===== src/rtl/spi_pixel_master.sv =====
// rtl/spi_pixel_master.sv - SPI mode-0 master that streams 16-bit pixel words, one frame per request
module spi_pixel_master #(
  parameter int CLK_DIV      = 2,
  parameter int FRAME_PIXELS = 2048
) (
  input  logic        clk,
  input  logic        reset,
  input  logic        frame_start,
  input  logic [15:0] pix_data,
  input  logic        pix_valid,
  output logic        pix_ready,
  output logic        busy,
  output logic        frame_done,
  output logic        spi_clk,
  output logic        spi_mosi,
  output logic        spi_ss,
  input  logic        spi_miso
);

  localparam int               CNT_W     = $clog2(FRAME_PIXELS) + 1;
  localparam logic [7:0]       DIV_LAST  = 8'(CLK_DIV - 1);
  localparam logic [CNT_W-1:0] PIX_TOTAL = CNT_W'(FRAME_PIXELS);

  typedef enum logic [2:0] {
    IDLE,
    SS_SETUP,
    WAIT_DATA,
    SHIFT,
    SS_HOLD
  } state_t;

  state_t           state, state_nxt;
  logic [7:0]       div_cnt, div_cnt_nxt;
  logic [3:0]       bit_cnt, bit_cnt_nxt;
  logic [15:0]      shreg, shreg_nxt;
  logic [CNT_W-1:0] pix_cnt, pix_cnt_nxt;
  logic             spi_clk_nxt, spi_mosi_nxt, spi_ss_nxt;
  logic             busy_nxt, frame_done_nxt;
  logic             div_wrap;
  logic             unused_miso;

  assign unused_miso = spi_miso;
  assign div_wrap    = (div_cnt == DIV_LAST);
  assign pix_ready   = (state == WAIT_DATA);

  always_ff @(posedge clk or posedge reset) begin
    if (reset) begin
      state <= IDLE;
    end else begin
      state <= state_nxt;
    end
  end

  always_comb begin
    state_nxt      = state;
    div_cnt_nxt    = div_cnt;
    bit_cnt_nxt    = bit_cnt;
    shreg_nxt      = shreg;
    pix_cnt_nxt    = pix_cnt;
    spi_clk_nxt    = spi_clk;
    spi_mosi_nxt   = spi_mosi;
    spi_ss_nxt     = spi_ss;
    busy_nxt       = busy;
    frame_done_nxt = 1'b0;

    case (state)
      IDLE: begin
        spi_ss_nxt  = 1'b1;
        spi_clk_nxt = 1'b0;
        busy_nxt    = 1'b0;
        if (frame_start) begin
          state_nxt   = SS_SETUP;
          spi_ss_nxt  = 1'b0;
          busy_nxt    = 1'b1;
          div_cnt_nxt = '0;
          pix_cnt_nxt = '0;
        end
      end

      SS_SETUP: begin
        if (div_wrap) begin
          state_nxt   = WAIT_DATA;
          div_cnt_nxt = '0;
        end else begin
          div_cnt_nxt = div_cnt + 8'd1;
        end
      end

      WAIT_DATA: begin
        if (pix_valid) begin
          state_nxt    = SHIFT;
          shreg_nxt    = pix_data;
          spi_mosi_nxt = pix_data[15];
          pix_cnt_nxt  = pix_cnt + CNT_W'(1);
          bit_cnt_nxt  = '0;
          div_cnt_nxt  = '0;
        end
      end

      SHIFT: begin
        if (div_wrap) begin
          div_cnt_nxt = '0;
          spi_clk_nxt = ~spi_clk;
          // Falling edge: either advance to the next bit or finish the word.
          if (spi_clk) begin
            if (bit_cnt == 4'd15) begin
              state_nxt = (pix_cnt < PIX_TOTAL) ? WAIT_DATA : SS_HOLD;
            end else begin
              bit_cnt_nxt  = bit_cnt + 4'd1;
              shreg_nxt    = {shreg[14:0], shreg[15]};
              spi_mosi_nxt = shreg[14];
            end
          end
        end else begin
          div_cnt_nxt = div_cnt + 8'd1;
        end
      end

      SS_HOLD: begin
        if (div_wrap) begin
          state_nxt      = IDLE;
          div_cnt_nxt    = '0;
          spi_ss_nxt     = 1'b1;
          busy_nxt       = 1'b0;
          frame_done_nxt = 1'b1;
        end else begin
          div_cnt_nxt = div_cnt + 8'd1;
        end
      end

      default: begin
        state_nxt = IDLE;
      end
    endcase
  end

  always_ff @(posedge clk or posedge reset) begin
    if (reset) begin
      div_cnt    <= '0;
      bit_cnt    <= '0;
      shreg      <= '0;
      pix_cnt    <= '0;
      spi_clk    <= 1'b0;
      spi_mosi   <= 1'b0;
      spi_ss     <= 1'b1;
      busy       <= 1'b0;
      frame_done <= 1'b0;
    end else begin
      div_cnt    <= div_cnt_nxt;
      bit_cnt    <= bit_cnt_nxt;
      shreg      <= shreg_nxt;
      pix_cnt    <= pix_cnt_nxt;
      spi_clk    <= spi_clk_nxt;
      spi_mosi   <= spi_mosi_nxt;
      spi_ss     <= spi_ss_nxt;
      busy       <= busy_nxt;
      frame_done <= frame_done_nxt;
    end
  end

endmodule


===== config.mk =====
export PLATFORM = asap7
export DESIGN_NAME = spi_pixel_master
export DESIGN_NICKNAME = d
export VERILOG_FILES = /design/src/rtl/spi_pixel_master.sv
export SDC_FILE = /design/constraint.sdc
export NUM_CORES = 1
export LEC_CHECK = 0
export ABC_AREA = 0
export BUFFER_PORTS_ARGS = -buffer_cell BUFx2_ASAP7_75t_R
export CAP_MARGIN = 10
export CORE_MARGIN = 2
export CORE_UTILIZATION = 43
export CORNER = BC
export CTS_BUF_LIST = BUFx4_ASAP7_75t_R BUFx8_ASAP7_75t_R
export DETAILED_ROUTE_END_ITERATION = 8
export HOLD_SLACK_MARGIN = 12.0
export PLACE_DENSITY_LB_ADDON = 0.1
export SLEW_MARGIN = 20
export SYNTH_ARGS = -nofsm -noshare
export SYNTH_HDL_FRONTEND = slang
export SYNTH_SLANG_ARGS = --single-unit

===== constraint.sdc =====
# times in ps, capacitances in fF
create_clock -name clk -period 250 [get_ports clk]
set_input_delay 12.5 -clock clk [delete_from_list [all_inputs] [get_ports clk]]
set_output_delay 12.5 -clock clk [all_outputs]
set_load 5 [all_outputs]

* Yosys cells after proc, flatten, opt, wreduce, memory -nomap -nowiden
Cells that the tools add are included.
** Storage, ports and cells
- Input port bits :: 21
- Register bits :: 48
- Output and inout bits :: 6
** Operators by class
- Bitwise operators :: 1
- Add/sub/neg operators :: 3
- Muxes and demuxes :: 41
- $lt $le $gt $ge :: 1
- Eq/ne operators :: 14
- Reductions and logical operators :: 13
** Operators with widths (number)
- $mux 16 :: 4
- $pmux 16 s2 :: 1
- $mux 12 :: 2
- $mux 3 :: 8
- $mux 8 :: 3
- $pmux 12 s2 :: 1
- $pmux 8 s3 :: 1
- $mux 4 :: 4
- $ne 2x2->1 const B :: 8
- $pmux 3 s5 :: 1
- $add 12x1->12 const B :: 1
- $lt 12x12->1 const B :: 1
- $mux 1 :: 11
- $add 8x1->8 const B :: 1
- $eq 8x1->1 const B :: 1
- $pmux 1 s2 :: 4
- $pmux 4 s2 :: 1
- $reduce_bool 2->1 :: 4
- $reduce_and 7->1 :: 1
- $eq 3x2->1 const B :: 2
- $reduce_and 3->1 :: 2
- $reduce_and 5->1 :: 1
- $add 4x1->4 const B :: 1
- $eq 4x4->1 const B :: 1
- 7 further kinds :: 8

* Logic depth before layout (Yosys ltp)
Gate-level depths: netlist of run 1.
- Depth after elaboration :: 6
- Depth in mapped cells :: 7
- Gate-level depth less buffers :: 5

* Least setup slack after synthesis of run 1
No wires, ideal clock.
- Path kind :: register to register
- Start :: register div_cnt[3]
- End :: register spi_mosi
- Setup time :: 15.1 ps
- Path buffers :: 1
- Setup slack :: 43.8 ps
- Required time :: 234.9 ps
- Arrival time :: 191.1 ps
- Stages on the path, launching flop included :: 7
- Clock period less this slack :: 206.2 ps
- Path through :: DFFASRHQNx1 -> AND4x2 -> AND5x2 -> OA21x2 -> NAND2x1 -> BUFx6f -> AOI21x1
** On the way
- Word-level cells in the longest chain between the ends :: 3
** Ends and longest elaborated chain
- start: declaration :: RTL line 33 : logic [7:0] div_cnt, div_cnt_nxt;
- start signal: assignment :: RTL line 149 : div_cnt <= div_cnt_nxt;
- $eq 8x1->1 :: RTL line 43 : assign div_wrap = (div_cnt == DIV_LAST);
- $ne 2x2->1 (no source line)
- $reduce_and 5->1 (no source line)
- end signal: assignment :: RTL line 154 : spi_mosi <= spi_mosi_nxt;
- end: declaration :: RTL line 15 : output logic spi_mosi,
No other way between the ends.
A chain may end at the register's enable or synchronous reset.

* Final worst setup path of run 1
- Start :: register div_cnt[3]
- End :: register bit_cnt[2]
** On the way
- Word-level cells in the longest chain between the ends :: 3
** Ends and longest elaborated chain
- $eq 8x1->1 :: RTL line 43
- $ne 2x2->1 (no source line)
- $reduce_and 5->1 (no source line)
- end signal: assignment :: RTL line 150 : bit_cnt <= bit_cnt_nxt;
- end: declaration :: RTL line 34 : logic [3:0] bit_cnt, bit_cnt_nxt;
No other way between the ends.

==> results of run 1 <==
==> flip-flops by register name, summed over array words and instances, names as in the netlist <==
| register | count |
|---|---|
| shreg | 15 |
| pix_cnt | 12 |
| div_cnt | 8 |
| bit_cnt | 4 |
| state | 3 |
| busy | 1 |
| frame_done | 1 |
| spi_clk | 1 |
| spi_mosi | 1 |
| spi_ss | 1 |
==> cell usage after synthesis (2+ instances only) <==
library cell | instances | area (um^2)
AND2x2_ASAP7_75t_R | 12 | 1.05
AND3x1_ASAP7_75t_R | 7 | 0.612
AND4x2_ASAP7_75t_R | 3 | 0.350
AO21x1_ASAP7_75t_R | 11 | 0.962
AOI21x1_ASAP7_75t_R | 18 | 2.10
AOI22x1_ASAP7_75t_R | 2 | 0.292
BUFx2_ASAP7_75t_R | 5 | 0.365
BUFx4_ASAP7_75t_R | 2 | 0.204
BUFx6f_ASAP7_75t_R | 5 | 0.729
DFFASRHQNx1_ASAP7_75t_R | 47 | 17.8
INVx1_ASAP7_75t_R | 18 | 0.787
NAND2x1_ASAP7_75t_R | 21 | 1.84
NOR2x1_ASAP7_75t_R | 5 | 0.437
OA211x2_ASAP7_75t_R | 25 | 2.92
OA21x2_ASAP7_75t_R | 7 | 0.714
OAI21x1_ASAP7_75t_R | 16 | 1.87
OR2x2_ASAP7_75t_R | 3 | 0.262
OR3x1_ASAP7_75t_R | 10 | 0.875
OR4x1_ASAP7_75t_R | 8 | 0.816
OR5x1_ASAP7_75t_R | 2 | 0.233
XOR2x2_ASAP7_75t_R | 5 | 0.802
==> cells by family after synthesis <==
kind of cell	count (synthesis)	share of synthesized area
xor+xnor	5	0.0212
simple gates	76	0.192
compound gates	83	0.253
flops	47	0.470
other cells	1	0.00115
buf+inv	33	0.0620
==> worst paths after layout <==
check,endpoint,slack (ps),cells past startpoint
setup reg to reg,bit_cnt[2]$_DFFE_PP0P_,16,5
max in group asynchronous,div_cnt[1]$_DFFE_PP0P_,171,5
hold reg to reg,shreg[2]$_DFFE_PP0P_,38,1
min in group asynchronous,busy$_DFFE_PP0P_,14,4
setup / recovery,bit_cnt[2]$_DFFE_PP0P_,16,5
hold / removal,pix_cnt[0]$_DFFE_PP0P_,13,4
==> per-layer routing <==
metal / vias up / GRT usage / part of all wire
M4: 21 / 0.0128 / 0.063
M1: 1038 / - / -
M2: 1516 / 0.108 / 0.41
M6: 0 / 0 / 0
M7: - / 0 / 0
M3: 103 / 0.0903 / 0.49
M5: 0 / 0.0194 / 0.041
==> worst min-delay path, delay by kind of cell <==
family,cells,cell delay [ps]
AO/OA/AOI/OAI,2,28
buffers and inverters,2,28
==> placed cells by master (no fill, tap or decap), types with 3 or more instances in the layout <==
| master | count |
|---|---|
| OR4x1_ASAP7_75t_R | 8 |
| NAND2x1_ASAP7_75t_R | 21 |
| AND3x1_ASAP7_75t_R | 7 |
| BUFx4_ASAP7_75t_R | 6 |
| OA21x2_ASAP7_75t_R | 7 |
| AO21x1_ASAP7_75t_R | 11 |
| XOR2x2_ASAP7_75t_R | 5 |
| AND2x2_ASAP7_75t_R | 12 |
| NOR2x1_ASAP7_75t_R | 5 |
| AOI21x1_ASAP7_75t_R | 18 |
| BUFx2_ASAP7_75t_R | 62 |
| OAI21x1_ASAP7_75t_R | 16 |
| AND4x2_ASAP7_75t_R | 3 |
| OA211x2_ASAP7_75t_R | 25 |
| BUFx3_ASAP7_75t_R | 6 |
| TIEHIx1_ASAP7_75t_R | 47 |
| DFFASRHQNx1_ASAP7_75t_R | 47 |
| OR2x2_ASAP7_75t_R | 3 |
| OR3x1_ASAP7_75t_R | 10 |
| INVx1_ASAP7_75t_R | 18 |
==> per-stage QoR <==
stage | setup slack, ps | cells | hold slack, ps
detailed placement | 22.2 | 377 | 27.3
floorplan | 43.8 | 291 | 19.2
finish | 16.3 | 422 | 13.3
CTS | 19.5 | 422 | 13.3
global placement | 23.2 | 377 | 27.4
global route | 10.5 | 422 | 14.3
==> power groups by stage <==
| stage | clock, mW | combinational, mW | sequential (mW) |
|---|---|---|---|
| floorplan | 0 | 0.0143 | 0.225 |
| global placement | 0 | 0.0233 | 0.224 |
| detailed placement | 0 | 0.0233 | 0.224 |
| CTS | 0.184 | 0.0355 | 0.217 |
| global route | 0.194 | 0.0382 | 0.217 |
| finish | 0.181 | 0.0358 | 0.217 |
==> final cells by class <==
type	instances	area, um^2	share of cell area
clock buffer	8	0.962	0.0207
inverter	19	0.846	0.0182
multi-input combinational	164	17.7	0.380
sequential	47	17.8	0.383
tap	68	1.98	0.0426
tie	47	2.06	0.0442
timing repair buffer	69	5.19	0.112
==> repair_timing <==
action                                  CTS  global route
endpoints found under the hold margin    34             0
endpoints found under the setup margin    0             0
hold buffers                             37             0
==> results.toml, run 1 <==
[status]
run_status = "completed"

[pwr]
p_sw_frac = 0.247
switching_power_mw = 0.107
power.share.clock = 0.417
power.total_mw = 0.434
leakage_power_figure_nw = 27.8
power.density_nw_per_um2 = 9320
p_seq_frac = 0.501
cellInternalPower_mw = 0.327
pwr-share-comb = 0.083
worst_ir_drop_vdd_mv = 2.73

[grt]
grt_pass1_wl_um = 1150
pin_count_of_the_biggest_net_entering_global_routing = 35
grt_util_all_layers = 0.0473
grt_pass1_vias = 2504
grt_overflow_total = 0

[placed_design]
place.detailed.hpwl_um = 461
place.gp.congestion = 0.550
placedInstanceArea_um2 = 42.9
placement.io_buffers = 25

[worst_hold_path]
worstHoldStart = "pix_valid"
worst_hold_path_type = "in2reg"

[critical_path]
end_kind = "flip-flop"
worst_setup_path_type = "reg2reg"
slowest_stage = "DFFASRHQNx1_ASAP7_75t_R"
worst-endpoint-arrival_ps = 264
worst_setup_path_startpoint = "div_cnt[3]$_DFFE_PP0P_"
timing.critical_path.fanout_max = 22
cpMostUsedCell = "AND4x2_ASAP7_75t_R"
critPathMaxStageDelay_ps = 55
cp_num_buf_inv = 0
timing.critical_path.from_type = "flip-flop"
worst_path_dominant_cell_family = "simple AND/OR/NAND/NOR gates"
cp_data_required_time_ps = 280
timing.critical_path.cells = "AND4x2 -> AND5x2 -> OA211x2 -> AND4x2 -> AO21x1"
worst_r2r_startpoint = "div_cnt[3]$_DFFE_PP0P_"

[clocking]
clk_transition_reported_paths_ps = 19
ctsHtreeMaxLevel = 2
cts_buffer_depth = 2
clock_sink_count = 47
cts_made_buffers = 5
tritoncts = "built"
postCtsResizedCells = 0
cts_post_setup_buffers_inserted = 0
clk-insertion-delay-late_ps = 43
master_cell_of_the_clock_root_buffer = "BUFx4_ASAP7_75t_R"

[floorplan]
rows = 34
ioPinCount = 27
core_region_area_um2 = 85.3
die-width_um = 13.4
die_ar_um2 = 179
floorplan.die.height_um = 13.4
initial_core_util = 0.444

[sta]
report.final.slew_viol_count = 0
min_period_ps = 234
rsz0062_at_grt = "no"
tightestPinTransition_ps = 108
hold_violations = 0
min_period_over_period = 0.935
max-slew-margin-rel = 0.663
tns_ps = 0
max_freq_ghz = 4.28
clock_skew_ps = 2.88
setup_violations = 0

[routing]
avgViaCountPerCell = 6.35
routed-wl-m4_um = 43
detail_route.wirelength_um = 678
detailroute.via_count = 2678
wl_m2_um = 276
detailed_route_drc_error_count = 0
detail-route-antenna-nets = 0
drt_pass1_iterations = 2
wl_per_cell_um = 1.61
first_iter_violations = 48
route.m3.wl_um = 329

[synth]
synth_async_sr_flop_share = 1.00
synth-seq-area-share = 0.470
count_of_cell_types_in_the_netlist = 34
ys_dominant_reg_cell = "DFFASRHQNx1_ASAP7_75t_R"
ys_ff_latch = 47
synth_area_um2 = 37.9
number_of_cells_produced_by_synthesis = 245
synth_warnings = 1
syn-mean-instance-area_um2 = 0.155

[job]
max_cap_viol_count = 0

[layout]
antenna_cells_inserted = 0
synthToLayoutAreaGrowth_pct = 22.8
fillers = 463
drive_gt1_frac = 0.387
final_core_utilization = 0.546
stdcell_area_um2 = 46.5
fin_nets = 374
(Power assumes the default switching activity.)
==> inputs of run 2 (changes only) <==
- CORE_MARGIN: 2 -> 1.5
- REMOVE_ABC_BUFFERS: unset -> 1
==> results.toml, run 2 (same netlist as run 1, synthesis figures left out) <==
[clocking]
clk-insertion-delay-late_ps = 44
cts_buffer_depth = 2
master_cell_of_the_clock_root_buffer = "BUFx4_ASAP7_75t_R"
clock_sink_count = 47
clk_transition_reported_paths_ps = 20
tritoncts = "built"
cts_post_setup_buffers_inserted = 0
cts_made_buffers = 5
ctsHtreeMaxLevel = 2

[layout]
antenna_cells_inserted = 0
drive_gt1_frac = 0.387
reg.largest.list = "shreg (15), pix_cnt (12), div_cnt (8)"
layout.cells.most_common = "BUFx2_ASAP7_75t_R"
stdcell_count = 422
fin_nets = 374
regMostFlops = "shreg"
largest_register_ff_count = 15
final_cell_mix = "62 x BUFx2_ASAP7_75t_R, 47 x DFFASRHQNx1_ASAP7_75t_R, 47 x TIEHIx1_ASAP7_75t_R, 25 x OA211x2_ASAP7_75t_R, 21 x NAND2x1_ASAP7_75t_R"
synthToLayoutAreaGrowth_pct = 22.2

[sta]
hold_violations = 0
setup_violations = 0
max-slew-margin-rel = 0.626
tns_ps = 0
report.final.slew_viol_count = 0
rsz0062_at_grt = "no"
max_freq_ghz = 4.29
min_period_over_period = 0.933
tightestPinTransition_ps = 120
min_period_ps = 233
clock_skew_ps = 3.66

[routing]
detailed_route_drc_error_count = 0
drt_pass1_iterations = 3
detail_route.wirelength_um = 664
first_iter_violations = 77
avgViaCountPerCell = 6.34
wl_per_cell_um = 1.57
detailroute.via_count = 2674
detail-route-antenna-nets = 0

[critical_path]
timing.critical_path.cells = "AND4x2 -> AND5x2 -> OA211x2 -> AND4x2 -> AO21x1"
worst_setup_path_type = "reg2reg"
worst-endpoint-arrival_ps = 263
cp_data_required_time_ps = 280
critPathMaxStageDelay_ps = 55
cpMostUsedCell = "AND4x2_ASAP7_75t_R"
end_kind = "flip-flop"
slowest_stage = "DFFASRHQNx1_ASAP7_75t_R"
worst_path_dominant_cell_family = "simple AND/OR/NAND/NOR gates"
timing.critical_path.fanout_max = 22
cp_num_buf_inv = 0
timing.critical_path.from_type = "flip-flop"

[floorplan]
rows = 34
core_region_area_um2 = 85.8
ioPinCount = 27
die_ar_um2 = 153
die-width_um = 12.4
floorplan.die.height_um = 12.4
initial_core_util = 0.442

[pwr]
leakage_power_figure_nw = 27.5
worst_ir_drop_vdd_mv = 3.64
power.density_nw_per_um2 = 8880

[grt]
grt.m3_usage = 0.108
grt_overflow_total = 0
grt_util_m4 = 0.0149
grt_util_m2 = 0.129
grt_util_all_layers = 0.0554
grt_pass1_wl_um = 1130
busiest_layer = "M2"
pin_count_of_the_biggest_net_entering_global_routing = 48
grt_pass1_vias = 2586

[placed_design]
placement.io_buffers = 25
place.gp.congestion = 0.515
place.detailed.hpwl_um = 443
placed_cells = 377

[status]
run_status = "completed"

[job]
max_cap_viol_count = 0

[worst_hold_path]
worst_hold_path_type = "in2reg"
==> run 2: what timing repair did <==
item | 4_1_cts | 5_1_grt
resized for setup | 0 | 0
hold endpoints to repair | 64 | 4
hold buffers | 36 | 1
==> run 2: final timing paths <==
check | startpoint | endpoint | slack [ps] | cells past startpoint
min | frame_start | div_cnt[1]$_DFFE_PP0P_ | 17 | 5
max in group asynchronous | reset | spi_ss$_DFFE_PP1P_ | 169 | 5
max | div_cnt[3]$_DFFE_PP0P_ | bit_cnt[2]$_DFFE_PP0P_ | 17 | 5
min reg2reg | busy$_DFFE_PP0P_ | busy$_DFFE_PP0P_ | 39 | 1
min in group asynchronous | reset | shreg[0]$_DFFE_PP0P_ | 19 | 5
max reg2reg | div_cnt[3]$_DFFE_PP0P_ | bit_cnt[2]$_DFFE_PP0P_ | 17 | 5
==> run 2: cell type report <==
class | count | area (um^2)
fill | 483 | 39.5
inverter | 19 | 0.846
tap | 68 | 1.98
multi-input combinational | 164 | 17.7
sequential | 47 | 17.8
clock buffer | 7 | 0.714
clock inverter | 1 | 0.0583
timing repair buffer | 69 | 5.13
tie | 47 | 2.06
==> run 2: per-stage QoR <==
stage / hold slack [ps] / instance area [um^2] / setup WS [ps] / util / total power [mW]
2_1_floorplan: 7.96 / 38.4 / -33.2 / - / 0.238
3_3_place_gp: 28.3 / 42.8 / 24.5 / 0.499 / 0.247
3_5_place_dp: 28.4 / 42.8 / 23.3 / 0.499 / 0.247
4_1_cts: 12.9 / 46.2 / 19.1 / 0.539 / 0.414
5_1_grt: 17.6 / 46.3 / 11.2 / 0.540 / 0.423
6_report: 16.9 / 46.3 / 16.8 / 0.540 / 0.411
==> run 2: tightest hold or removal path: cells and delay by family <==
kind	cells	cell delay, ps
buffers and inverters	2	17
AOI/OAI and AO/OA	3	44
==> run 2: layer usage <==
layer	wire, um	part of all wire	vias up
M5	28	0.042	0
M3	324	0.49	98
M7	0	0	-
M4	35	0.053	24
M6	0	0	0
M2	276	0.42	1514
M1	-	-	1038
==> run 2: report_power, final <==
group	internal (mW)	leakage, nW	total (mW)	switching, mW
registers	0.217	5.75	0.217	0
clock network	0.0684	0.565	0.158	0.0900
logic	0.0157	21.2	0.0353	0.0196
total	0.301	27.5	0.411	0.110
